[config.mk]
export PLATFORM = ihp-sg13g2
export DESIGN_NAME = norm_iter_flat
export DESIGN_NICKNAME = d
export VERILOG_FILES = /design/src/rtl/norm_pkg.sv /design/src/rtl/norm_iter_if.sv /design/src/rtl/norm_step.sv /design/src/rtl/norm_iter.sv /design/src/flat_wrapper.sv
export SDC_FILE = /design/constraint.sdc
export NUM_CORES = 1
export LEC_CHECK = 0
export ABC_AREA = 1
export BUFFER_PORTS_ARGS = -buffer_cell sg13g2_buf_1
export CORE_MARGIN = 20
export CORE_UTILIZATION = 25
export DETAILED_ROUTE_END_ITERATION = 8
export GPL_TIMING_DRIVEN = 0
export SLEW_MARGIN = 30
export SYNTH_ARGS = -nofsm -noshare
export SYNTH_HDL_FRONTEND = slang
export SYNTH_SLANG_ARGS = --single-unit
[constraint.sdc]
create_clock -name clk -period 2.29 [get_ports clk]
set_clock_uncertainty 0.05 [all_clocks]
set_input_delay 0.229 -clock clk [delete_from_list [all_inputs] [get_ports clk]]
set_output_delay 0.229 -clock clk [all_outputs]
set_load 0.1 [all_outputs]
[src/rtl/norm_pkg.sv]
// Shared constants, state encoding and helpers for the iterative left normalizer.
package norm_pkg;
    localparam int DW = 32;
    localparam int AW = 5;

    typedef enum logic [1:0] {
        IDLE = 2'b00,
        RUN  = 2'b01,
        DONE = 2'b10
    } state_t;

    // Search stage k shifts by 2^k; k counts 4 down to 0.
    function automatic logic [AW:0] step_width(input logic [2:0] k);
        case (k)
            3'd4:    step_width = 6'd16;
            3'd3:    step_width = 6'd8;
            3'd2:    step_width = 6'd4;
            3'd1:    step_width = 6'd2;
            default: step_width = 6'd1;
        endcase
    endfunction

    function automatic logic no_sig_bits(input logic [DW-1:0] d, input logic signed_mode);
        no_sig_bits = (d == '0) || (signed_mode && (d == '1));
    endfunction
endpackage

[src/rtl/norm_iter_if.sv]
// Start/ready/done handshake and result bus of the normalizer.
interface norm_iter_if;
    import norm_pkg::*;

    logic          start;
    logic [DW-1:0] d;
    logic          signed_mode;
    logic          ready;
    logic          busy;
    logic          done;
    logic [AW-1:0] sa;
    logic [DW-1:0] sh;
    logic          zero;

    modport master (output start, d, signed_mode,
                    input  ready, busy, done, sa, sh, zero);
    modport slave  (input  start, d, signed_mode,
                    output ready, busy, done, sa, sh, zero);
endinterface

[src/rtl/norm_step.sv]
// One binary-search stage: test the top 2^k bits (plus sign in signed mode) and shift if redundant.
module norm_step
    import norm_pkg::*;
(
    input  logic [DW-1:0] w,
    input  logic [2:0]    k,
    input  logic          signed_mode,
    output logic          hit,
    output logic [DW-1:0] w_next
);
    logic [AW:0]   n;
    logic [AW:0]   test_shift;
    logic [DW-1:0] x;

    always_comb begin
        n = step_width(k);
        // Folding the sign into x leaves x[DW-1]=0, so signed mode tests n bits below the sign.
        x = signed_mode ? (w ^ {DW{w[DW-1]}}) : w;
        test_shift = 6'(DW) - n - {5'd0, signed_mode};
        hit = ((x >> test_shift) == '0);
        w_next = hit ? (w << n) : w;
    end
endmodule

[src/rtl/norm_iter.sv]
// Iterative normalizer: one search stage per cycle, 5 RUN cycles, one-cycle done pulse.
module norm_iter
    import norm_pkg::*;
(
    input  logic        clk,
    input  logic        clrn,
    norm_iter_if.slave  bus
);
    state_t        state, state_nxt;
    logic [2:0]    k;
    logic [DW-1:0] w;
    logic [AW-1:0] sa;
    logic          mode;
    logic          zero_pend;
    logic          zero;
    logic          done;
    logic          hit;
    logic [DW-1:0] w_next;
    logic          accept;

    norm_step u_step (
        .w           (w),
        .k           (k),
        .signed_mode (mode),
        .hit         (hit),
        .w_next      (w_next)
    );

    assign bus.ready = (state == IDLE) || (state == DONE);
    assign bus.busy  = (state == RUN);
    assign bus.done  = done;
    assign bus.sa    = sa;
    assign bus.sh    = w;
    assign bus.zero  = zero;
    assign accept    = bus.ready && bus.start;

    always_ff @(posedge clk or negedge clrn) begin
        if (!clrn) state <= IDLE;
        else       state <= state_nxt;
    end

    always_comb begin
        state_nxt = state;
        case (state)
            IDLE, DONE: if (bus.start) state_nxt = RUN;
            RUN:        if (k == 3'd0) state_nxt = DONE;
            default:    state_nxt = IDLE;
        endcase
    end

    always_ff @(posedge clk or negedge clrn) begin
        if (!clrn) begin
            k         <= '0;
            w         <= '0;
            sa        <= '0;
            mode      <= 1'b0;
            zero_pend <= 1'b0;
            zero      <= 1'b0;
            done      <= 1'b0;
        end else begin
            done <= (state == RUN) && (k == 3'd0);
            if (accept) begin
                w         <= bus.d;
                mode      <= bus.signed_mode;
                sa        <= '0;
                k         <= 3'd4;
                zero_pend <= no_sig_bits(bus.d, bus.signed_mode);
                zero      <= 1'b0;
            end else if (state == RUN) begin
                if (hit) begin
                    w  <= w_next;
                    sa <= sa | (AW'(1) << k);
                end
                if (k != 3'd0) k <= k - 3'd1;
                else           zero <= zero_pend;
            end
        end
    end
endmodule

[src/flat_wrapper.sv]
// flat-port wrapper written by rule: the top's interface ports become plain ports
module norm_iter_flat import norm_pkg::*;
  (clk, clrn, bus_start, bus_d, bus_signed_mode, bus_ready, bus_busy, bus_done, bus_sa, bus_sh, bus_zero);
  norm_iter_if bus_i ();
  input  logic clk;
  input  logic clrn;
  input wire logic [$bits(bus_i.start)-1:0] bus_start;
  input wire logic [$bits(bus_i.d)-1:0] bus_d;
  input wire logic [$bits(bus_i.signed_mode)-1:0] bus_signed_mode;
  output wire logic [$bits(bus_i.ready)-1:0] bus_ready;
  output wire logic [$bits(bus_i.busy)-1:0] bus_busy;
  output wire logic [$bits(bus_i.done)-1:0] bus_done;
  output wire logic [$bits(bus_i.sa)-1:0] bus_sa;
  output wire logic [$bits(bus_i.sh)-1:0] bus_sh;
  output wire logic [$bits(bus_i.zero)-1:0] bus_zero;
  assign bus_i.start = bus_start;
  assign bus_i.d = bus_d;
  assign bus_i.signed_mode = bus_signed_mode;
  assign bus_ready = bus_i.ready;
  assign bus_busy = bus_i.busy;
  assign bus_done = bus_i.done;
  assign bus_sa = bus_i.sa;
  assign bus_sh = bus_i.sh;
  assign bus_zero = bus_i.zero;
  norm_iter u_core (.clk(clk), .clrn(clrn), .bus(bus_i));
endmodule
# Yosys cells after proc, flatten, opt, wreduce, memory -nomap -nowiden
# Index checks and enable logic that the tools add are counted.
[totals]
ff_bits = 46
input_bits = 36
elab_cells = 61
[classes]
add_sub_neg = 3
n_eq_ne = 10
n_shift = 3
muxes = 17
bitwise_logic = 2
reduce_logical = 18
[op_table]
columns = ["op", "count"]
rows = [
  ["two-way mux 32 bit", 4],
  ["logical NOT 32 bit", 2],
  ["== test 32 bit, second input constant", 1],
  ["<< shifter 32 x 6 -> 32 bit", 1],
  ["right shift 32 x 6 -> 32 bit", 1],
  ["bitwise XOR 32 bit", 1],
  ["case mux 5 bit (4 select lines)", 1],
  ["two-way mux 5 bit", 3],
  ["two-way mux 3 bit", 3],
  ["AND reduction 2 bit", 4],
  ["== test 3 x 2 -> 1 bit, second input constant", 2],
  ["nonzero test 2 bit", 3],
  ["subtractor 6 x 1 -> 6 bit", 1],
  ["subtractor 6 bit, first input constant", 1],
  ["bitwise OR 5 bit", 1],
  ["<< shifter 1 x 3 -> 5 bit, first input constant", 1],
  ["two-way mux 2 bit", 2],
  ["inequality test 2 x 1 -> 1 bit, second input constant", 2],
  ["case mux 2 bit (2 select lines)", 1],
  ["== test 3 x 1 -> 1 bit, second input constant", 1],
  ["== test 3 bit, second input constant", 1],
  ["logical AND 1 bit", 3],
  ["logical NOT 3 bit", 1],
  ["two-way mux 1 bit", 3],
  ["8 further kinds", 9],
]

# Depth between registers and ports, before layout
# Gate-level depths: netlist (run 1).
[logic_depth]
word_depth = 9
depth_mapped = 25
mapped_depth_nobuf = 21

# Cells and area by module
# A second synthesis (run 1) with hierarchy kept.
[unflattened]
cells_unflattened = 905
hier_area_um2 = 9412.8
[modules_own_cells]
columns = ["module", "instances", "cells_per_inst", "area_each_um2"]
rows = [
  ["norm_step", 1, 569, 4865.9],
  ["norm_iter", 1, 336, 4546.9],
]

# Least setup slack after synthesis (run 1)
# Ideal clock, no wire load.
[synth_path]
path_kind = "reg2reg"
start = "register u_core.state[0]"
end = "register u_core.w[4], in the netlist u_core.bus.sh[4]"
t_arrival_ns = 2.032
t_required_ns = 2.119
setup_slack_ns = 0.087
stages_incl_launch_ff = 11
period_less_slack_ns = 2.203
path_cell_list = "dfrbpq_1 inv_1 nor2_1 nand4_1 a21oi_2 nand2_2 buf_4 nand2_2 buf_8 nand2_2 nand2_1"
[synth_between]
elab_chain_cells = 5
word_cells_on_any_way = 9
cone_classes = "eq/ne (2); mux (1); reduce/logical (6)"
[synth_lines]
columns = ["item", "line", "text"]
rows = [
  ["from (decl)", "norm_iter.sv:9", "state_t state, state_nxt;"],
  ["from (signal assigned)", "norm_iter.sv:39", "else state <= state_nxt;"],
  ["== test 2 bit / logical NOT 2 bit (equally long branches)", "norm_iter.sv:29", "assign bus.ready = (state == IDLE) || (state == DONE);"],
  ["logical OR 1 bit (*)", "norm_iter.sv:29", ""],
  ["net bus_ready", "flat_wrapper.sv:10", "output wire logic [$bits(bus_i.ready)-1:0] bus_ready;"],
  ["logical AND 1 bit (*)", "norm_iter.sv:35", "assign accept = bus.ready && bus.start;"],
  ["nonzero test 2 bit (no line)", "n/a", ""],
  ["AND reduction 2 bit (no line)", "n/a", ""],
  ["to (signal assigned)", "norm_iter.sv:63", "w <= bus.d;"],
  ["to (signal assigned)", "norm_iter.sv:71", "w <= w_next;"],
  ["to (decl)", "norm_iter.sv:11", "logic [DW-1:0] w;"],
]
# Mark *: on every way through the listed nets, which the timed path passes. The rest lies on a longest branch.
# A chain may end at the register's enable or synchronous reset.

# Worst setup path after layout (run 1)
[layout_path]
start = "register u_core.k[1]"
end = "register u_core.w[9], in the netlist u_core.bus.sh[9]"
[layout_between]
elab_chain_cells = 8
word_cells_on_any_way = 15
cone_classes = "add/sub (2); eq/ne (4); shift (2); mux (4); reduce/logical (3)"
[layout_lines]
columns = ["item", "line", "text"]
rows = [
  ["from (decl)", "norm_iter.sv:10", "logic [2:0] k;"],
  ["from (signal assigned)", "norm_iter.sv:74", "if (k != 3'd0) k <= k - 3'd1;"],
  ["== test 3 x 1 -> 1 bit (tied with other cells)", "norm_pkg.sv:14", "case (k)"],
  ["case mux 5 bit (4 select lines) (*)", "norm_pkg.sv:14", ""],
  ["subtractor 6 bit", "norm_step.sv:19", "test_shift = 6'(DW) - n - {5'd0, signed_mode};"],
  ["subtractor 6 x 1 -> 6 bit", "norm_step.sv:19", ""],
  ["right shift 32 x 6 -> 32 bit", "norm_step.sv:20", "hit = ((x >> test_shift) == '0);"],
  ["logical NOT 32 bit", "norm_step.sv:20", ""],
  ["nonzero test 2 bit (no line)", "n/a", ""],
  ["AND reduction 2 bit (no line)", "n/a", ""],
]
# Every way passes the cells marked *; elsewhere a longest branch is shown, timed or not. The select of a mux whose other input is x is not followed.

==> results of run 1 <==
-- timing repair --
| action | CTS | global route |
|---|---|---|
| hold endpoints to repair | 0 | 0 |
| endpoints found under the setup margin | 37 | 32 |
| setup buffers | 14 | 22 |
| pin swaps | 11 | 13 |
| resized for setup | 37 | 31 |
| gates cloned | 0 | 0 |
-- cells in the mapped netlist (all sizes together) --
| library cell | n |
|---|---|
| a221oi | 5 |
| xor2 | 1 |
| nor3 | 7 |
| nor2 | 53 |
| buf | 45 |
| and2 | 2 |
| inv | 74 |
| xnor2 | 29 |
| nand3 | 75 |
| nor4 | 10 |
| mux2 | 4 |
| a21oi | 41 |
| nand2 | 215 |
| nand2b | 22 |
| nor2b | 6 |
| dfrbpq | 46 |
| o21ai | 84 |
| a21o | 4 |
| a22oi | 12 |
| nand3b | 1 |
| nand4 | 13 |
-- per-stage QoR --
stage | utilization (%) | area [sq um] | worst slack, ps | instances
6_report | 31.4 | 10200 | 80.6 | 919
5_1_grt | 31.4 | 10200 | -33.8 | 919
4_1_cts | 30.2 | 9840 | 7.92 | 899
3_5_place_dp | 28.8 | 9370 | -577 | 875
3_3_place_gp | 27.6 | 9010 | -73.7 | 825
2_1_floorplan | - | 8460 | 87.0 | 749
-- layer usage --
layer   global-route usage, %  wire length (microns)
Metal2                   15.9                  12400
Metal3                   12.2                  13300
Metal4                  0.234                   1580
Metal5                 0.0411                     98
-- area by class of cell --
cell class | instances | area, sq um
clock buffer | 9 | 212
sequential | 46 | 2260
timing repair buffer | 160 | 1450
fill | 2269 | 22300
clock inverter | 2 | 10.9
inverter | 74 | 439
buffer | 44 | 466
multi-input combinational | 584 | 5390
-- cell families (layout without fill, tap and decap cells) --
group,Yosys count,in the layout,share of synthesized area (%)
simple gates,404,404,40.2
compound gates,146,146,16.5
buf+inv,119,289,10.7
flops,46,46,26.7
xor+xnor,30,30,5.15
mux,4,4,0.858
-- how the worst max path moves through the flow --
stage	slack, ps	end
floorplan	90	u_core.bus.sh[4]
global placement	-70	u_core.bus.sh[2]
detailed placement	-580	u_core.bus.sh[9]
CTS	8	u_core.bus.sh[10]
global route	-30	u_core.bus.sh[31]
finish	80	u_core.bus.sh[9]
-- sequential cells by signal, indices dropped and copies added (netlist names) --
| name | flops |
|---|---|
| u_core.bus.zero | 1 |
| u_core.bus.sh | 32 |
| u_core.mode | 1 |
| u_core.bus.sa | 5 |
| u_core.state | 2 |
| u_core.bus.done | 1 |
| u_core.zero_pend | 1 |
| u_core.k | 3 |
-- worst max-delay path, stage by stage, from the launching register on --
cell	delay, ps
sg13g2_dfrbpq_2	210
sg13g2_inv_4	50
sg13g2_nand2_2	50
sg13g2_nand2_2	50
sg13g2_nand2_2	50
sg13g2_buf_8	80
sg13g2_nand2_2	60
sg13g2_nand2_2	110
sg13g2_buf_8	110
sg13g2_nand2b_1	40
sg13g2_nand3_1	120
sg13g2_a21oi_1	150
sg13g2_nand3_1	110
sg13g2_nand2_2	50
sg13g2_nand3_1	80
sg13g2_nand2_1	60
sg13g2_nand2_2	60
sg13g2_nand2_2	50
sg13g2_nand2_2	60
sg13g2_buf_8	90
sg13g2_nand2_2	70
sg13g2_buf_8	110
sg13g2_buf_16	70
sg13g2_nand2_2	70
sg13g2_nand2_2	40
==> reports/results.ini, run 1 <==
[finish]
area_growth_syn_to_layout_pct = 21.0
most-common-layout-cells = sg13g2_buf_1, sg13g2_nand2_1, sg13g2_o21ai_1, sg13g2_nand3_1, sg13g2_inv_1
n_antenna_cell = 0
mostFrequentLayoutCell = sg13g2_buf_1
share_of_final_layout_standard_cells_stronger_than_drive_strength_1_pct = 13.9
layout.nets = 955

[sta]
report.final.slew_viol_count = 0
hold_violations = 0
holdWs_ps = 202
grt_setup_unrepaired = yes
min_period_over_period_pct = 96.5
timing.max_slew.rel_slack_pct = 82.3
fmax_ghz = 0.453
period_needed_ps = 2210
setup_violations = 0
worst-slew-pin-transition_ps = 445
fanout_violations = 0
setup_total_negative_slack_ps = 0

[floorplan]
die_y_microns = 224
well_tap_count = 0
die_width_microns = 224
design.portCount = 77
rows = 47
core-area_sq_um = 32600
floorplan.die_area_sq_um = 50100
initial_util_pct = 26.0

[synthesis]
yosys_warnings = 1
synthDistinctLibCells = 30
syn-mean-instance-area_sq_um = 11.3
postSynthCellCount = 749
synth_top_cell_by_area = sg13g2_dfrbpq_1
synthesis.area_sq_um = 8460
synth_top_cells_by_area = sg13g2_dfrbpq_1, sg13g2_nand2_1, sg13g2_o21ai_1
syn_nets = 785
synth.ff_latch_count = 46
synth.yosys.seq_area_share_pct = 26.7
synth_top_area_share_pct = 26.7

[routing]
number_of_drc_markers_in_iteration_0 = 445
avgViaCountPerCell = 6.26
postRouteAntennaNets = 0
drt-total-wl_microns = 27400
remaining_drc_errors = 0
routed-via-count = 5750
routed_wire_length_per_instance_microns = 29.9
number_of_detailed_route_iterations_in_the_first_pass = 5

[cts]
clock_latency_ps = 180
htree_levels = 3
cts.path.max_buffers = 2
cts.root.buffer_cell = sg13g2_buf_8
cts_hold_repair.buffers = 0
cts.reportedPaths.clkPinSlew_ps = 30
tritoncts = built
tritoncts_buffer_count = 9
clock-sinks = 46

[hold_path]
timing.hold.worst.start = bus_d[0]
min-delay-path-class = input pin to register
hold_path_end = u_core.bus.sh[0]
worst_hold_path.num_cells = 3

[setup_path]
worstRegToRegCells = 24
rr_startpoint = u_core.k[1]
worst-endpoint-arrival_ps = 2210
crit_path_start = u_core.k[1]
worstReg2RegEnd = u_core.bus.sh[9]
r2r_setup_slack_ps = 80
critical_path_peak_fanout = 8
end_kind = register
worst_ep_required_time_ps = 2290
path_class = register to register
worstSetupStartpointType = register

[global_route]
pin_count_of_the_biggest_net_entering_global_routing = 9
grt_first_pass_wirelength_microns = 40100
globalRouteTotalUtil_pct = 7.02
first_global_vias = 5768
grt-ovfl-total = 0
initial_antenna_violation_count = 0

[status]
outcome = complete, no violations

[place]
place_congestion = 0.555
portBuffers = 76
place_hpwl_microns = 22700

[flow_run]
drv_cap = 0

Power of run 1 is left out: the tool's default activity adds up to more than one toggle a clock period on the data nets, which glitch-free logic cannot reach.
==> run 2, diff against run 1 <==
Settings changed: PLACE_DENSITY set to 0.44.
Clock period 2.29 ns to 2.55 ns, I/O delays scaled along.
==> reports/results.ini, run 2 (same netlist as run 1, synthesis figures left out) <==
[setup_path]
critical_path_peak_fanout = 8
end_kind = register
crit_path_frequent_cell = sg13g2_nand2_2
rr_startpoint = u_core.k[0]
path_class = register to register
delay_of_the_slowest_critical_path_stage_ps = 210
crit_path_cell_trace = nor2_2 -> nand2_2 -> buf_2 -> nand3_1 -> buf_4 -> nand2_2 -> buf_8 -> buf_4 -> nand2_1 -> nand3_1 -> nand2_1 -> nand2b_1 -> nor3_2 -> a21oi_2 -> nor2_2 -> nand2_2 -> nand2_2 -> nand2_2 -> buf_4 -> nand2_2 -> buf_8 -> buf_2 -> nand2_2 -> nand2_1
worst-endpoint-arrival_ps = 2380
worstSetupStartpointType = register
crit_path_top_delay_cell = sg13g2_dfrbpq_2
worstRegToRegCells = 24
worst_ep_required_time_ps = 2560
r2r_setup_slack_ps = 180
worstReg2RegEnd = u_core.bus.sh[1]

[sta]
hold_violations = 0
worst-slew-pin-transition_ps = 434
timing.max_slew.rel_slack_pct = 82.7
fmax_ghz = 0.422
period_needed_ps = 2370
setup_violations = 0
worst_slack_ps = 180
report.final.slew_viol_count = 0
setup_total_negative_slack_ps = 0
min_period_over_period_pct = 92.9
fanout_violations = 0

[status]
outcome = complete, no violations

[routing]
avgViaCountPerCell = 6.23
number_of_detailed_route_iterations_in_the_first_pass = 4
postRouteAntennaNets = 0
routed_wire_length_per_instance_microns = 33.2
routed-via-count = 5593
drt-total-wl_microns = 29800
number_of_drc_markers_in_iteration_0 = 289
remaining_drc_errors = 0

[global_route]
globalRouteTotalUtil_pct = 7.78
pin_count_of_the_biggest_net_entering_global_routing = 9
first_global_vias = 5748
initial_antenna_violation_count = 0
grt_first_pass_wirelength_microns = 43000
grt-ovfl-total = 0

[floorplan]
initial_util_pct = 26.0
floorplan.die_area_sq_um = 50100
rows = 47
core-area_sq_um = 32600
die_width_microns = 224
die_y_microns = 224
design.portCount = 77
well_tap_count = 0

[cts]
cts_hold_repair.buffers = 0
cts.path.max_buffers = 2
htree_levels = 3
tritoncts = built
cts.root.buffer_cell = sg13g2_buf_8
tritoncts_buffer_count = 9
cts.reportedPaths.clkPinSlew_ps = 30
clock_latency_ps = 190
clock-sinks = 46

[finish]
final_cell_area_sq_um = 9840
area_growth_syn_to_layout_pct = 16.4
number_of_flip_flops_under_the_largest_register_name = 32
share_of_final_layout_standard_cells_stronger_than_drive_strength_1_pct = 11.9
mostFrequentLayoutCell = sg13g2_nand2_1
n_antenna_cell = 0
nFillCells = 2350
layout.nets = 934
most-common-layout-cells = sg13g2_nand2_1, sg13g2_buf_1, sg13g2_o21ai_1, sg13g2_nand3_1, sg13g2_inv_1

[place]
place_congestion = 0.536
portBuffers = 76
place_hpwl_microns = 25100
dpl_cell_area_sq_um = 9370
detailedPlace.worstSlack_ps = -425

[hold_path]
worst_hold_path.num_cells = 3
min-delay-path-class = input pin to register
timing.hold.worst.start = bus_d[0]
hold_path_end = u_core.bus.sh[0]

[flow_run]
drv_cap = 0

run 2: area by class of cell:
cell class	instances	area, sq um	share of cell area [%]
plain buffers	45	472	4.79
repair buffers	138	1110	11.3
inverters	74	439	4.46
multi-input cells	584	5340	54.3
flip-flops and latches	46	2260	22.9
clock buffers	9	212	2.16
clock inverters	2	10.9	0.111
run 2: metrics by stage:
stage | instances | utilization, % | hold slack [ps]
6_report | 898 | 30.2 | 231
5_1_grt | 898 | 30.2 | 246
4_1_cts | 888 | 29.6 | 217
3_5_place_dp | 875 | 28.8 | 237
3_3_place_gp | 825 | 27.6 | 236
2_1_floorplan | 749 | - | 224
run 2: routing by layer:
metal,vias to the layer above,part of all wire [%],global-route usage [%],wire [microns]
Metal5,-,0,0,0
Metal4,0,4.1,0,1210
Metal3,146,48,13.4,14200
Metal2,2646,48,18.2,14400
Metal1,2801,-,-,-
run 2: worst max path at each step:
| stage | startpoint | to | cells after the start |
|---|---|---|---|
| CTS | u_core.k[1] | u_core.bus.sh[3] | 22 |
| detailed placement | u_core.mode | u_core.bus.sh[3] | 22 |
| finish | u_core.k[0] | u_core.bus.sh[1] | 24 |
| global route | u_core.k[2] | u_core.bus.sh[19] | 26 |
| floorplan | u_core.state[0] | u_core.bus.sh[4] | 10 |
| global placement | u_core.k[0] | u_core.bus.sh[5] | 22 |
run 2: critical path: cells and delay by family, from the launching register on:
family / cells / cell delay [ps]
flip-flops: 1 / 210
AO/OA/AOI/OAI: 1 / 90
buffers and inverters: 7 / 700
AND/OR/NAND/NOR: 16 / 1180
run 2: what timing repair did:
| item | 4_1_cts | 5_1_grt |
|---|---|---|
| setup buffers | 2 | 10 |
| pin swaps | 2 | 7 |
| gates resized for setup | 17 | 23 |
| gates cloned | 0 | 0 |
| setup endpoints to repair | 32 | 31 |
Power of run 2 is left out for the same reason.
==> run 3, diff against run 2 <==
Settings changed: ABC_AREA 1 to unset.
==> reports/results.ini, run 3 <==
[sta]
timing.max_slew.rel_slack_pct = 82.1
fmax_ghz = 0.408
worst-slew-pin-transition_ps = 450
setup_violations = 0
period_needed_ps = 2450
min_period_over_period_pct = 96.1
fanout_violations = 0
setup_total_negative_slack_ps = 0
hold_violations = 0
report.final.slew_viol_count = 0

[setup_path]
worst-endpoint-arrival_ps = 2460
rr_startpoint = u_core.k[0]
worstRegToRegCells = 17
worstReg2RegEnd = u_core.bus.sh[25]
path_class = register to register
end_kind = register
worst_ep_required_time_ps = 2560
critical_path_peak_fanout = 8
worstSetupStartpointType = register
r2r_setup_slack_ps = 100

[place]
dp_cells = 901
place_congestion = 0.567
dpl_cell_area_sq_um = 10200
place_hpwl_microns = 31000
portBuffers = 76

[synthesis]
post_synth_xor_area_fraction_pct = 0.641
synth_top_cell_by_area = sg13g2_dfrbpq_1
dominantRegCellSynth = sg13g2_dfrbpq_1
synth.most_common_cell = sg13g2_o21ai_1
synth_comb_area_leader = simple AND/OR/NAND/NOR gates
syn_nets = 783
synth.ff_latch_count = 46
syn-mean-instance-area_sq_um = 12.1
yosys-top-cells-count = sg13g2_o21ai_1, sg13g2_nand2_1, sg13g2_buf_1, sg13g2_a21oi_1, sg13g2_inv_1
synthesis.area_sq_um = 9060
postSynthCellCount = 747
synth_top_cells_by_area = sg13g2_dfrbpq_1, sg13g2_o21ai_1, sg13g2_mux2_1
synthMuxAreaShare_pct = 9.07
synth_compound_gate_area_share_pct = 24.4
synthDistinctLibCells = 35
synth.yosys.seq_area_share_pct = 24.9
yosys_warnings = 1
synth_top_area_share_pct = 24.9
synthSimpleGateAreaFrac_pct = 29.5

[power]
sequentialPowerShare_pct = 19.7
internal_power_mw = 3.67
switching_portion_of_total_power_pct = 55.4
static_leakage_power_nw = 1560
power.density_cell_area_nw_per_um2 = 777
p_comb_share_pct = 74.5
clock_power_share_pct = 5.8
peakVddDrop_mv = 8.38
power.switching_mw = 4.56

[finish]
number_of_flip_flops_under_the_largest_register_name = 32
sequential_cell_area_sq_um = 2250
layout.nets = 957
most-common-layout-cells = sg13g2_buf_1, sg13g2_o21ai_1, sg13g2_nand2_1, sg13g2_a21oi_1, sg13g2_inv_1
area_growth_syn_to_layout_pct = 16.9
multiInputGateArea_sq_um = 5800
stdcell_count = 921
share_of_final_layout_standard_cells_stronger_than_drive_strength_1_pct = 8.14
nFillCells = 2508
final_cell_area_sq_um = 10600
n_antenna_cell = 0
mostFrequentLayoutCell = sg13g2_buf_1

[floorplan]
well_tap_count = 0
floorplan.die_area_sq_um = 53100
die_width_microns = 230
die_y_microns = 230
initial_util_pct = 25.7
core-area_sq_um = 35200
design.portCount = 77
rows = 49

[global_route]
first_global_vias = 6645
grt_first_pass_wirelength_microns = 54200
initial_antenna_violation_count = 0
grt-ovfl-total = 0
globalRouteTotalUtil_pct = 9.31
pin_count_of_the_biggest_net_entering_global_routing = 9

[cts]
tritoncts = built
cts.reportedPaths.clkPinSlew_ps = 30
cts.root.buffer_cell = sg13g2_buf_8
cts_hold_repair.buffers = 0
clock-sinks = 46
cts.path.max_buffers = 2
htree_levels = 3
tritoncts_buffer_count = 9
clock_latency_ps = 190

[hold_path]
worst_hold_path.num_cells = 2
timing.hold.worst.start = bus_start
min-delay-path-class = input pin to register
hold_path_end = u_core.state[1]

[routing]
routed-via-count = 6669
wirelength_metal2_microns = 16800
routed_wire_length_per_instance_microns = 41.1
number_of_drc_markers_in_iteration_0 = 611
avgViaCountPerCell = 7.24
metal4WireLength_microns = 3340
drt-total-wl_microns = 37900
detailroute.wirelength.metal3_microns = 17500
number_of_detailed_route_iterations_in_the_first_pass = 5
postRouteAntennaNets = 0
remaining_drc_errors = 0

[flow_run]
drv_cap = 0

[status]
outcome = complete, no violations

==> run 3: cell type report <==
class	count	share of cell area, %
Multi-Input combinational cell	565	54.8
Sequential cell	46	21.3
Timing Repair Buffer	166	12.1
Buffer	85	7.28
Inverter	48	2.48
Clock buffer	9	2.00
Clock inverter	2	0.103
==> run 3: power by group through the flow <==
| stage | logic, mW | registers [mW] | clock network (mW) |
|---|---|---|---|
| after floorplan | 3.17 | 2.44 | 0 |
| after global placement | 5.58 | 1.64 | 0 |
| after detailed placement | 5.81 | 1.64 | 0 |
| after CTS | 5.92 | 1.63 | 0.482 |
| after global routing | 6.55 | 1.65 | 0.510 |
| final | 6.13 | 1.62 | 0.479 |
==> run 3: worst max path at each step <==
stage	startpoint	end
after floorplan	u_core.bus.sh[31]	u_core.bus.sh[25]
after global placement	u_core.k[0]	u_core.bus.sh[20]
after detailed placement	u_core.k[0]	u_core.bus.sh[20]
after CTS	u_core.k[0]	u_core.bus.sh[25]
after global routing	u_core.k[0]	u_core.bus.sa[2]
final	u_core.k[0]	u_core.bus.sh[25]
==> run 3: kinds of logic after synthesis <==
| logic type | count (synthesis) |
|---|---|
| flip-flops | 46 |
| AND/OR/NAND/NOR | 297 |
| multiplexers | 42 |
| buffers and inverters | 136 |
| XOR/XNOR | 4 |
| AO/OA/AOI/OAI | 222 |
==> run 3: what timing repair did <==
action | in CTS | in global routing
resized for setup | 14 | 23
setup buffers | 6 | 6
setup endpoints to repair | 35 | 33
pin swaps | 3 | 8
==> run 3: critical path, cell delays in order, from the launching register on <==
cell	delay, ps
sg13g2_dfrbpq_1	180
sg13g2_buf_8	80
sg13g2_buf_4	100
sg13g2_o21ai_1	100
sg13g2_buf_2	130
sg13g2_and2_1	100
sg13g2_buf_2	110
sg13g2_buf_4	130
sg13g2_buf_8	90
sg13g2_a21oi_1	70
sg13g2_mux4_1	270
sg13g2_o21ai_1	150
sg13g2_nand3_1	120
sg13g2_buf_4	130
sg13g2_buf_8	90
sg13g2_buf_2	120
sg13g2_or4_1	240
sg13g2_nand3_1	60
==> run 3: metal layers <==
layer,vias up,share of wire [%],GRT usage (%)
Metal5,-,0.48,0.142
Metal4,12,8.8,1.13
Metal3,372,46,15.4
Metal2,3236,44,21.3
Metal1,3049,-,-
==> run 3: stage by stage <==
stage	power, mW	util [%]	setup WS, ps	hold WS [ps]
4_1_cts	8.03	29.8	4.40	173
3_3_place_gp	7.22	27.3	59.6	232
6_report	8.23	30.1	99.6	195
3_5_place_dp	7.44	28.9	-372	234
5_1_grt	8.71	30.1	-12.8	185
2_1_floorplan	5.61	-	437	223
Note: power is estimated with default switching activity, not from simulation.
